`config.mk`:
```
export PLATFORM = ihp-sg13g2
export DESIGN_NAME = pc_fetch
export DESIGN_NICKNAME = d
export VERILOG_FILES = /design/src/rtl/pc_fetch.sv
export SDC_FILE = /design/constraint.sdc
export NUM_CORES = 1
export LEC_CHECK = 0
export ABC_AREA = 1
export BUFFER_PORTS_ARGS = -buffer_cell sg13g2_buf_2
export CAP_MARGIN = 40
export CORE_ASPECT_RATIO = 0.7
export CORE_UTILIZATION = 50
export DETAILED_ROUTE_END_ITERATION = 8
export GPL_ROUTABILITY_DRIVEN = 0
export PLACE_DENSITY = 0.78
export SYNTH_ARGS = -nofsm -noshare
export SYNTH_HDL_FRONTEND = slang
export SYNTH_SLANG_ARGS = --single-unit
```
`constraint.sdc`:
```
create_clock -name clk -period 3 [get_ports clk]
set_input_delay 0.15 -clock clk [delete_from_list [all_inputs] [get_ports clk]]
set_output_delay 0.15 -clock clk [all_outputs]
set_load 0.1 [all_outputs]
```
`src/rtl/pc_fetch.sv`:
```
// Instruction-fetch stage: owns the PC, reads instruction memory over req/ready and
// presents {pc, pc_4, instr} to IF/ID, discarding wrong-path reads on redirects.
module pc_fetch #(
  parameter logic [31:0] RESET_PC   = 32'h0000_0000,
  parameter int unsigned WAIT_LIMIT = 16
) (
  input  logic        clk,
  input  logic        reset,
  input  logic        pc_write,
  input  logic        branch_taken,
  input  logic [31:0] branch_target,
  input  logic        jump,
  input  logic [31:0] jump_target,
  input  logic        imem_ready,
  input  logic [31:0] imem_rdata,
  output logic        imem_req,
  output logic [31:0] imem_addr,
  output logic [31:0] pc,
  output logic [31:0] pc_4,
  output logic [31:0] instr,
  output logic        fetch_valid,
  output logic        fetch_stall,
  output logic        imem_err
);

  typedef enum logic [1:0] {IDLE, REQ, HOLD, DRAIN} state_t;

  localparam logic [7:0] LIMIT = 8'(WAIT_LIMIT);

  state_t      state_q, state_d;
  logic [31:0] pc_reg_q, pc_reg_d;
  logic [31:0] redirect_pc_q, redirect_pc_d;
  logic [31:0] pc_q, pc_d;
  logic [31:0] pc_4_q, pc_4_d;
  logic [31:0] instr_q, instr_d;
  logic        fetch_valid_q, fetch_valid_d;
  logic        imem_err_q, imem_err_d;
  logic [7:0]  wait_cnt_q, wait_cnt_d;
  logic        req;
  logic        redirect;
  logic        consume;
  logic [31:0] target;

  // Branch wins over jump; targets are always word aligned.
  assign redirect = branch_taken | jump;
  assign target   = (branch_taken ? branch_target : jump_target) & 32'hFFFF_FFFC;
  assign consume  = fetch_valid_q & pc_write;

  always_comb begin
    state_d       = state_q;
    pc_reg_d      = pc_reg_q;
    redirect_pc_d = redirect_pc_q;
    pc_d          = pc_q;
    pc_4_d        = pc_4_q;
    instr_d       = instr_q;
    fetch_valid_d = fetch_valid_q;
    wait_cnt_d    = wait_cnt_q;
    imem_err_d    = imem_err_q;
    req           = 1'b0;

    unique case (state_q)
      IDLE: begin
        state_d = REQ;
        if (redirect) pc_reg_d = target;
      end
      REQ: begin
        req = 1'b1;
        if (imem_ready && !redirect) begin
          pc_d          = pc_reg_q;
          pc_4_d        = pc_reg_q + 32'd4;
          instr_d       = imem_rdata;
          fetch_valid_d = 1'b1;
          state_d       = HOLD;
        end else if (imem_ready) begin
          pc_reg_d = target;
        end else if (redirect) begin
          // Read is still in flight; the address must stay put until it returns.
          redirect_pc_d = target;
          state_d       = DRAIN;
        end
      end
      HOLD: begin
        if (redirect) begin
          fetch_valid_d = 1'b0;
          pc_reg_d      = target;
          state_d       = REQ;
        end else if (consume) begin
          fetch_valid_d = 1'b0;
          pc_reg_d      = pc_reg_q + 32'd4;
          state_d       = REQ;
        end
      end
      DRAIN: begin
        req = 1'b1;
        if (imem_ready) begin
          pc_reg_d = redirect ? target : redirect_pc_q;
          state_d  = REQ;
        end else if (redirect) begin
          redirect_pc_d = target;
        end
      end
      default: state_d = IDLE;
    endcase

    // Saturating watchdog on outstanding reads; error is sticky.
    if (imem_ready) begin
      wait_cnt_d = 8'd0;
    end else if (req && wait_cnt_q != LIMIT) begin
      wait_cnt_d = wait_cnt_q + 8'd1;
    end
    if (req && !imem_ready && wait_cnt_q == LIMIT - 8'd1) imem_err_d = 1'b1;
  end

  always_ff @(posedge clk or negedge reset) begin
    if (!reset) begin
      state_q       <= IDLE;
      pc_reg_q      <= RESET_PC;
      redirect_pc_q <= 32'd0;
      pc_q          <= 32'd0;
      pc_4_q        <= 32'd0;
      instr_q       <= 32'd0;
      fetch_valid_q <= 1'b0;
      imem_err_q    <= 1'b0;
      wait_cnt_q    <= 8'd0;
    end else begin
      state_q       <= state_d;
      pc_reg_q      <= pc_reg_d;
      redirect_pc_q <= redirect_pc_d;
      pc_q          <= pc_d;
      pc_4_q        <= pc_4_d;
      instr_q       <= instr_d;
      fetch_valid_q <= fetch_valid_d;
      imem_err_q    <= imem_err_d;
      wait_cnt_q    <= wait_cnt_d;
    end
  end

  assign imem_req    = req;
  assign imem_addr   = pc_reg_q;
  assign pc          = pc_q;
  assign pc_4        = pc_4_q;
  assign instr       = instr_q;
  assign fetch_valid = fetch_valid_q;
  assign fetch_stall = ~fetch_valid_q;
  assign imem_err    = imem_err_q;

endmodule

```
==> impl_metrics.json, run 1 <==
{
  "max_stage_delay_ns": 0.25,
  "die-area_um2": 41800,
  "drv_fanout": 1,
  "cp_common_cell": "nor3_2",
  "setup_viol_count_final": 0,
  "critical_path_buf_inv_count": 2,
  "cts_max_path_buffers": 3,
  "die_w_um": 237,
  "dp_slack_ns": 0.136,
  "max_freq_mhz": 375,
  "crit_type": "reg2reg",
  "ys_warn_count": 1,
  "start_util": 0.507,
  "nets": 1222,
  "synth_cell_types": 26,
  "pwr-share-comb": 0.410,
  "placement.io_buffers": 229,
  "wl_per_cell_um": 30.6,
  "antenna_found_initial": 0,
  "synthesis.nets": 860,
  "yosysTopAreaCell": "dfrbpq_1",
  "clock_sink_count": 170,
  "hpwl_um": 26200,
  "path_delay_family": "simple AND/OR/NAND/NOR gates",
  "endpoint_kind": "flip-flop",
  "ir_drop_mv": 13.7,
  "grt_max_degree": 17,
  "wl_um": 34500,
  "ioPinCount": 234,
  "slew_viol_final": 0,
  "rows": 37,
  "total_power_mw": 11.8,
  "hp-class": "in2async",
  "num_vias": 6755,
  "drc": 0,
  "crit_required_ns": 3.24,
  "worstSkewPairLatency_ns": 0.37,
  "slew_headroom": 0.845,
  "r2r-start": "imem_addr[2]",
  "status": "finished with violations",
  "worst_pin_slew_ns": 0.390,
  "whs_ns": 0.0244,
  "die_h_um": 176,
  "r2r_cells": 16,
  "path_cells": "nand2_2, nor3_2, nand4_1, nor3_2, nand4_1, nor3_2, nand4_1, buf_2, nor3_2, nand4_1, buf_4, nor3_2, nand3_1, xnor2_1, nand2_1, a22oi_1",
  "ant_nets": 0,
  "cts_tree": "built",
  "viasPerCell": 5.99,
  "avgSynthCellArea_um2": 18.8,
  "cp_slowest_cell": "dfrbpq_1",
  "grt_pass1_vias": 7150,
  "clk_pin_slew_worst_paths_ns": 0.03,
  "worst_slack_ns": 0.333,
  "numCtsBuffers": 49,
  "p_clk_frac": 0.197,
  "switching_share": 0.418,
  "hold_viol": 0,
  "ys_ff_latch": 170,
  "cp-start-kind": "flip-flop",
  "n_antenna_cell": 0,
  "area_delta_synth_final_pct": 31.8,
  "drt_pass1_iterations": 4,
  "grt_usage": 0.107,
  "final_util": 0.668,
  "cts_root_buf": "buf_8",
  "worstPathArrival_ns": 2.90,
  "drt-initial-drc-count": 365,
  "drive_above_1_share": 0.256,
  "p_leak_nw": 745,
  "syn_area_um2": 14300,
  "grt_pass1_wl_um": 51200,
  "synth_common_cells": "170 x dfrbpq_1, 95 x mux2_1, 90 x nand2_1, 74 x inv_1, 69 x o21ai_1",
  "path_max_fanout": 6,
  "seqPwrFrac": 0.393,
  "num_tap_cells": 0,
  "core_area_um2": 28200,
  "post_cts_resized": 0,
  "violations": "fanout limit",
  "syn_inst": 758,
  "p_sw_mw": 4.94,
  "synth_top_area_frac": 0.583,
  "synth_area_leaders": "dfrbpq_1 58%, mux2_1 12%, nand2_1 4.6%",
  "fill_cells": 1275,
  "overflow": 0,
  "drv_cap": 0,
  "synth_most_common_cell": "dfrbpq_1",
  "crit_start": "imem_addr[2]",
  "intPower_mw": 6.87,
  "power.density_nw_per_um2": 627,
  "cts_htree_levels": 5,
  "ys.flop_type": "dfrbpq_1",
  "cp.depth": 16,
  "finClkSkew_ns": 0.0114,
  "ys_seq_area_frac": 0.583,
  "finalCriticalPeriod_ns": 2.67,
  "fin_crit_sh": 0.889
}
==> per-stage QoR <==
step           cells  TNS [ns]  area, µm²
6_report        1128         0      18800
5_1_grt         1128   -0.0267      18800
4_1_cts         1124         0      18800
3_5_place_dp    1032         0      16700
3_3_place_gp    1032         0      16700
2_1_floorplan    758         0      14300
==> registers in the layout, indices dropped and copies added (netlist names) <==
| name | flops |
|---|---|
| fetch_valid | 1 |
| instr | 32 |
| wait_cnt_q | 8 |
| pc_4 | 30 |
| state_q | 2 |
| redirect_pc_q | 32 |
| imem_addr | 32 |
| imem_err | 1 |
| pc | 32 |
==> cell type report <==
class	instances	area (µm²)	share of cell area
sequential	170	8330	0.442
clock inverter	10	54.4	0.00289
inverter	75	410	0.0218
multi-input combinational	473	5250	0.279
timing repair buffer	351	3270	0.174
clock buffer	49	1500	0.0799
==> power by group through the flow <==
stage	sequential [mW]	combinational (mW)	clock, mW
finish	4.64	4.84	2.33
CTS	4.63	4.83	2.34
floorplan	7.31	0.957	0
global placement	4.63	4.76	0
detailed placement	4.65	4.77	0
global route	4.71	5.04	2.44
==> worst register-to-register path: cells and delay by family (launching register included) <==
kind | cells | stage delay, ns
simple gates | 12 | 1.85
flops | 1 | 0.25
buf+inv | 2 | 0.25
xor+xnor | 1 | 0.13
compound gates | 1 | 0.07
==> layer usage <==
metal / vias to the layer above / routed length (µm) / track usage
Metal1: 3479 / - / -
Metal2: 3141 / 16400 / 0.235
Metal3: 133 / 17300 / 0.194
Metal4: 2 / 860 / 0.00156
Metal5: - / 7 / 0
==> cells in the final DEF, fill, tap and decap left out, types with 17 or more instances in the layout <==
cell and count:
o21ai_1 69, xnor2_1 17, nor2_1 54, a22oi_1 34, a21oi_1 32, a221oi_1 24
nand2_1 90, buf_1 86, dlygate4sd3_1 33, buf_8 33, inv_1 84, dfrbpq_1 170
mux2_1 95, buf_2 231
==> kinds of logic (layout without fill, tap and decap cells) <==
kind of cell           after synthesis  after routing  synth area share
XOR/XNOR                            18             18            0.0183
AND/OR/NAND/NOR                    197            197             0.111
AO/OA/AOI/OAI                      163            163             0.118
buffers and inverters              115            485            0.0493
multiplexers                        95             95             0.121
flip-flops                         170            170             0.583
==> path summary, 6_finish.rpt <==
path                                endpoint  slack [ns]
min in group clk           redirect_pc_q[14]        0.09
setup reg to reg               imem_addr[29]        0.33
hold / removal                        pc[23]        0.02
hold reg to reg             redirect_pc_q[1]        0.28
max in group asynchronous          instr[29]        2.08
setup / recovery               imem_addr[29]        0.33
==> repair_timing <==
item | in CTS | in global routing
hold endpoints to repair | 33 | 0
endpoints found under the setup margin | 0 | 10
setup buffers | 0 | 4
hold buffers | 33 | 0
Power figures use the tool's default switching activity.
==> run 2: changes to the inputs <==
==> config.mk (replaced) <==
export PLATFORM = ihp-sg13g2
export DESIGN_NAME = pc_fetch
export DESIGN_NICKNAME = d
export VERILOG_FILES = /design/src/rtl/pc_fetch.sv
export SDC_FILE = /design/constraint.sdc
export NUM_CORES = 1
export LEC_CHECK = 0
export ABC_AREA = 0
export BUFFER_PORTS_ARGS = -buffer_cell sg13g2_buf_4
export CAP_MARGIN = 40
export CORE_ASPECT_RATIO = 0.7
export CORE_UTILIZATION = 50
export DETAILED_ROUTE_END_ITERATION = 8
export GPL_ROUTABILITY_DRIVEN = 0
export PLACE_DENSITY = 0.76
export SYNTH_ARGS = -nofsm -noshare
export SYNTH_HDL_FRONTEND = slang
export SYNTH_SLANG_ARGS = --single-unit
==> run 2 against run 1 <==
The flow still finishes with violations (fanout limit). First-iteration DRC count is 12% higher. Sequential cell count stayed put. Worst setup slack improved by 0.85 ns. Sequential power fell by 12%. Non-clock buffer count up 20. Synthesized cell count rose by 17%. Fmax rose by 47%. Largest power group is now sequential cells. Highest routed layer unchanged. Utilization up 0.88 points. Sequential share of layout area shrank 5.2 points. Critical endpoint is now imem_addr[23].
==> impl_metrics.json, run 2 <==
{
  "status": "finished with violations",
  "violations": "fanout limit",
  "post_cts_resized": 0,
  "worstPathArrival_ns": 2.05,
  "dp_slack_ns": 0.989,
  "synth_top_area_frac": 0.517,
  "whs_ns": 0.0200,
  "grt_pass1_vias": 8070,
  "antenna_found_initial": 0,
  "ys_ff_latch": 170,
  "rrSetupSlack_ns": 1.19,
  "n_antenna_cell": 0,
  "drt_pass1_iterations": 4,
  "clk_pin_slew_worst_paths_ns": 0.03,
  "viasPerCell": 6.26,
  "ioPinCount": 234,
  "drc": 0,
  "drv_cap": 0,
  "grt_max_degree": 17,
  "synth_cell_types": 33,
  "synth_most_common_cell": "dfrbpq_1",
  "synth_area_leaders": "dfrbpq_1 52%, mux2_1 12%, o21ai_1 5.5%",
  "setup_tns_ns": 0,
  "ys_warn_count": 1,
  "avgSynthCellArea_um2": 18.2,
  "yosysTopAreaCell": "dfrbpq_1",
  "numCtsBuffers": 49,
  "power.density_nw_per_um2": 449,
  "synthesis.nets": 989,
  "num_tap_cells": 0,
  "ir_drop_mv": 4.86,
  "area_delta_synth_final_pct": 32.4,
  "syn_area_um2": 16100,
  "max_freq_mhz": 552,
  "rows": 39,
  "endpoint_kind": "flip-flop",
  "grt_usage": 0.108,
  "ys.flop_type": "dfrbpq_1",
  "fin_crit_sh": 0.604,
  "multi_input_area_um2": 6700,
  "final_util": 0.676,
  "cts_htree_levels": 5,
  "grt_pass1_wl_um": 57700,
  "crit_type": "reg2reg",
  "die-area_um2": 46200,
  "hp-class": "in2async",
  "crit_required_ns": 3.23,
  "start_util": 0.511,
  "worstSkewPairLatency_ns": 0.38,
  "cts_root_buf": "buf_8",
  "finalCriticalPeriod_ns": 1.81,
  "path_max_fanout": 8,
  "hpwl_um": 29700,
  "final_cell_area_um2": 21300,
  "finClkSkew_ns": 0.0216,
  "ys_seq_area_frac": 0.517,
  "placement.io_buffers": 229,
  "cts_max_path_buffers": 3,
  "fill_cells": 1432,
  "placed_area_um2": 19300,
  "setup_viol_count_final": 0,
  "grt_setup_unrepaired": "false",
  "drv_fanout": 1,
  "slew_viol_final": 0,
  "p_leak_nw": 835,
  "drive_above_1_share": 0.232,
  "ant_nets": 0,
  "worst_slack_ns": 1.19,
  "cts_tree": "built",
  "die_h_um": 185,
  "num_vias": 7659,
  "clock_sink_count": 170,
  "hold_viol": 0,
  "synth_common_cells": "170 x dfrbpq_1, 107 x mux2_1, 98 x o21ai_1, 78 x nand2_1, 64 x a21oi_1",
  "wl_um": 38200,
  "final_cell_mix": "229 x buf_4, 170 x dfrbpq_1, 110 x buf_1",
  "worst_pin_slew_ns": 0.557,
  "slew_headroom": 0.778,
  "syn_inst": 887,
  "die_w_um": 250,
  "wl_per_cell_um": 31.2,
  "core_area_um2": 31600,
  "regArea_um2": 8330,
  "nets": 1318,
  "overflow": 0,
  "cp-start-kind": "flip-flop",
  "mostFrequentLayoutCell": "buf_4",
  "drt-initial-drc-count": 407
}
[run 2: cell count changes after synthesis, sizes merged, moves of 22 or more]
cell / previous run / this run
inv: 75 / 21
buf: 40 / 93
a21oi: 32 / 65
a22oi: 34 / 4
o21ai: 69 / 98
nand3: 10 / 32
[run 2: layer usage]
metal,share of wire,GRT usage,vias to the layer above,wire length (µm)
Metal1,-,-,3900,-
Metal2,0.50,0.251,3623,19000
Metal3,0.48,0.188,134,18500
Metal4,0.019,0.00105,2,741
Metal5,0.00021,0,-,8
[run 2: worst max-delay path, stage by stage, from the launching register on]
cell	delay, ns
dfrbpq_1	0.26
nand3_1	0.36
nor3_2	0.37
buf_1	0.22
a21oi_1	0.12
nor3_1	0.24
o21ai_1	0.11
[run 2: layout make-up]
class                           count  area share
Multi-Input combinational cell    603       0.314
Clock inverter                     10     0.00255
Inverter                           21     0.00544
Timing Repair Buffer              371       0.218
Clock buffer                       49      0.0705
Sequential cell                   170       0.390
[run 2: repair_timing]
item / CTS / global route
endpoints found under the hold margin: 32 / 0
hold buffers: 32 / 0
setup buffers: 0 / 0
[run 2: kinds of logic (layout without fill, tap and decap cells)]
family | Yosys count | count (layout) | synth area share
compound gates | 187 | 187 | 0.112
xor+xnor | 33 | 33 | 0.0297
buf+inv | 114 | 451 | 0.0679
flops | 170 | 170 | 0.517
mux | 107 | 107 | 0.120
simple gates | 276 | 276 | 0.153
[run 2: report_power, final]
group / internal [mW] / switching (mW)
Clock: 1.59 / 0.753
Sequential: 3.79 / 0.272
Combinational: 0.908 / 2.27
Total: 6.29 / 3.29
[run 2: stage by stage]
stage / power [mW] / cells
final: 9.59 / 1224
after global routing: 9.88 / 1224
after CTS: 9.61 / 1224
after floorplan: 6.32 / 887
after global placement: 7.21 / 1133
after detailed placement: 7.24 / 1133
[run 2: worst paths after layout]
check | startpoint | depth (start not counted) | end
setup / recovery | imem_addr[8] | 6 | imem_addr[23]
hold / removal | reset | 1 | redirect_pc_q[2]
setup reg to reg | imem_addr[8] | 6 | imem_addr[23]
hold reg to reg | redirect_pc_q[1] | 1 | redirect_pc_q[1]
max in group asynchronous | reset | 5 | fetch_valid
min in group clk | branch_target[5] | 3 | redirect_pc_q[5]
==> run 3: changes to the inputs <==
==> constraint.sdc (replaced) <==
create_clock -name clk -period 1.8 [get_ports clk]
set_input_delay 0.09 -clock clk [delete_from_list [all_inputs] [get_ports clk]]
set_output_delay 0.09 -clock clk [all_outputs]
set_load 0.1 [all_outputs]
==> run 3 against run 2 <==
The flow still finishes with violations (fanout limit). Global-route usage increased by 0.25 points. Utilization is 0.79 points higher. Sequential power increased by 66%. Design area grew 1.2%. Combinational power up 67%. Largest cell class unchanged.
==> impl_metrics.json, run 3 (synthesized netlist as in run 2, its figures left out) <==
{
  "wl_per_cell_um": 31.0,
  "fin_crit_sh": 0.881,
  "rows": 39,
  "worst_pin_slew_ns": 0.386,
  "status": "finished with violations",
  "placed_area_um2": 19400,
  "setup_viol_count_final": 0,
  "p_clk_frac": 0.243,
  "worstSkewPairLatency_ns": 0.37,
  "p_leak_nw": 820,
  "drt-initial-drc-count": 502,
  "drv_cap": 0,
  "drc": 0,
  "ant_nets": 0,
  "core_area_um2": 31600,
  "die_w_um": 250,
  "cp-start-kind": "flip-flop",
  "overflow": 0,
  "post_cts_resized": 0,
  "pwr-share-comb": 0.333,
  "path_max_fanout": 8,
  "slew_viol_final": 0,
  "num_vias": 7785,
  "worst_slack_ns": 0.214,
  "hpwl_um": 30000,
  "cts_max_path_buffers": 3,
  "cts_root_buf": "buf_8",
  "grt_usage": 0.111,
  "ir_drop_mv": 16.9,
  "final_cell_area_um2": 21600,
  "antenna_found_initial": 0,
  "clock_sink_count": 170,
  "nets": 1340,
  "switching_share": 0.343,
  "cts_htree_levels": 5,
  "ioPinCount": 234,
  "start_util": 0.511,
  "slew_headroom": 0.846,
  "grt_max_degree": 17,
  "grt_setup_unrepaired": "false",
  "clk_pin_slew_worst_paths_ns": 0.03,
  "area_delta_synth_final_pct": 34.0,
  "power.density_nw_per_um2": 740,
  "crit_type": "reg2reg",
  "finClkSkew_ns": 0.00755,
  "final_cell_mix": "229 x buf_4, 170 x dfrbpq_1, 114 x buf_1",
  "setup_tns_ns": 0,
  "dp_slack_ns": 0.289,
  "placement.io_buffers": 229,
  "mostFrequentLayoutCell": "buf_4",
  "violations": "fanout limit",
  "numCtsBuffers": 49,
  "max_stage_delay_ns": 0.32,
  "drt_pass1_iterations": 5,
  "cts_tree": "built",
  "whs_ns": 0.00941,
  "drive_above_1_share": 0.236,
  "crit_required_ns": 2.03,
  "p_sw_mw": 5.48,
  "die-area_um2": 46200,
  "max_freq_mhz": 630,
  "worstPathArrival_ns": 1.81,
  "hp-class": "in2reg",
  "endpoint_kind": "flip-flop",
  "cp_slowest_cell": "nor4_2",
  "path_cells": "nand4_1, buf_1, nor4_2, and2_1, a21oi_1, o21ai_1",
  "viasPerCell": 6.25,
  "seqPwrFrac": 0.424,
  "grt_pass1_vias": 8222,
  "die_h_um": 185,
  "finalCriticalPeriod_ns": 1.59,
  "intPower_mw": 10.5,
  "hold_viol": 0,
  "n_antenna_cell": 0,
  "wl_um": 38700,
  "drv_fanout": 1,
  "num_tap_cells": 0,
  "grt_pass1_wl_um": 58900
}
## run 3: layer usage
layer / part of all wire / wire length [µm] / GRT usage
Metal4: 0.030 / 1160 / 0.00163
Metal3: 0.47 / 18200 / 0.187
Metal5: 0.0012 / 47 / 0
Metal2: 0.50 / 19300 / 0.263
## run 3: per-stage QoR
stage	total power, mW	std cells	utilization
floorplan	10.5	887	-
global route	16.5	1246	0.684
detailed placement	12.1	1147	0.614
global placement	12.0	1147	0.614
CTS	16.0	1246	0.684
finish	16.0	1246	0.684
## run 3: worst paths after layout
check	from	end	slack, ns	depth (start not counted)
hold / removal	branch_target[23]	redirect_pc_q[23]	0.009	3
max in group asynchronous	reset	redirect_pc_q[31]	1.28	3
hold reg to reg	pc_4[14]	pc_4[14]	0.28	2
min in group asynchronous	reset	redirect_pc_q[24]	0.07	2
setup reg to reg	imem_addr[4]	imem_addr[17]	0.21	6
setup / recovery	imem_addr[4]	imem_addr[17]	0.21	6
## run 3: critical path: cells and delay by family, from the launching register on
| kind | cells | cell delay, ns |
|---|---|---|
| buf+inv | 1 | 0.20 |
| flops | 1 | 0.28 |
| simple gates | 3 | 0.77 |
| compound gates | 2 | 0.19 |
## run 3: final cells by class
type                       instances  area [µm²]
sequential                       170        8330
clock buffer                      49        1500
clock inverter                    10        54.4
timing repair buffer             393        4900
multi-input combinational        603        6700
fill                            1418        9960
inverter                          21         116
## run 3: repair_timing
action / in CTS / in global routing
endpoints found under the setup margin: 0 / 0
hold buffers: 40 / 0
hold endpoints to repair: 39 / 0
setup buffers: 0 / 0
## run 3: power by group through the flow
stage | sequential, mW | combinational [mW] | clock, mW
after floorplan | 9.47 | 1.07 | 0
after global placement | 6.78 | 5.24 | 0
after detailed placement | 6.81 | 5.27 | 0
after CTS | 6.78 | 5.35 | 3.92
after global routing | 6.86 | 5.54 | 4.09
final | 6.77 | 5.32 | 3.89
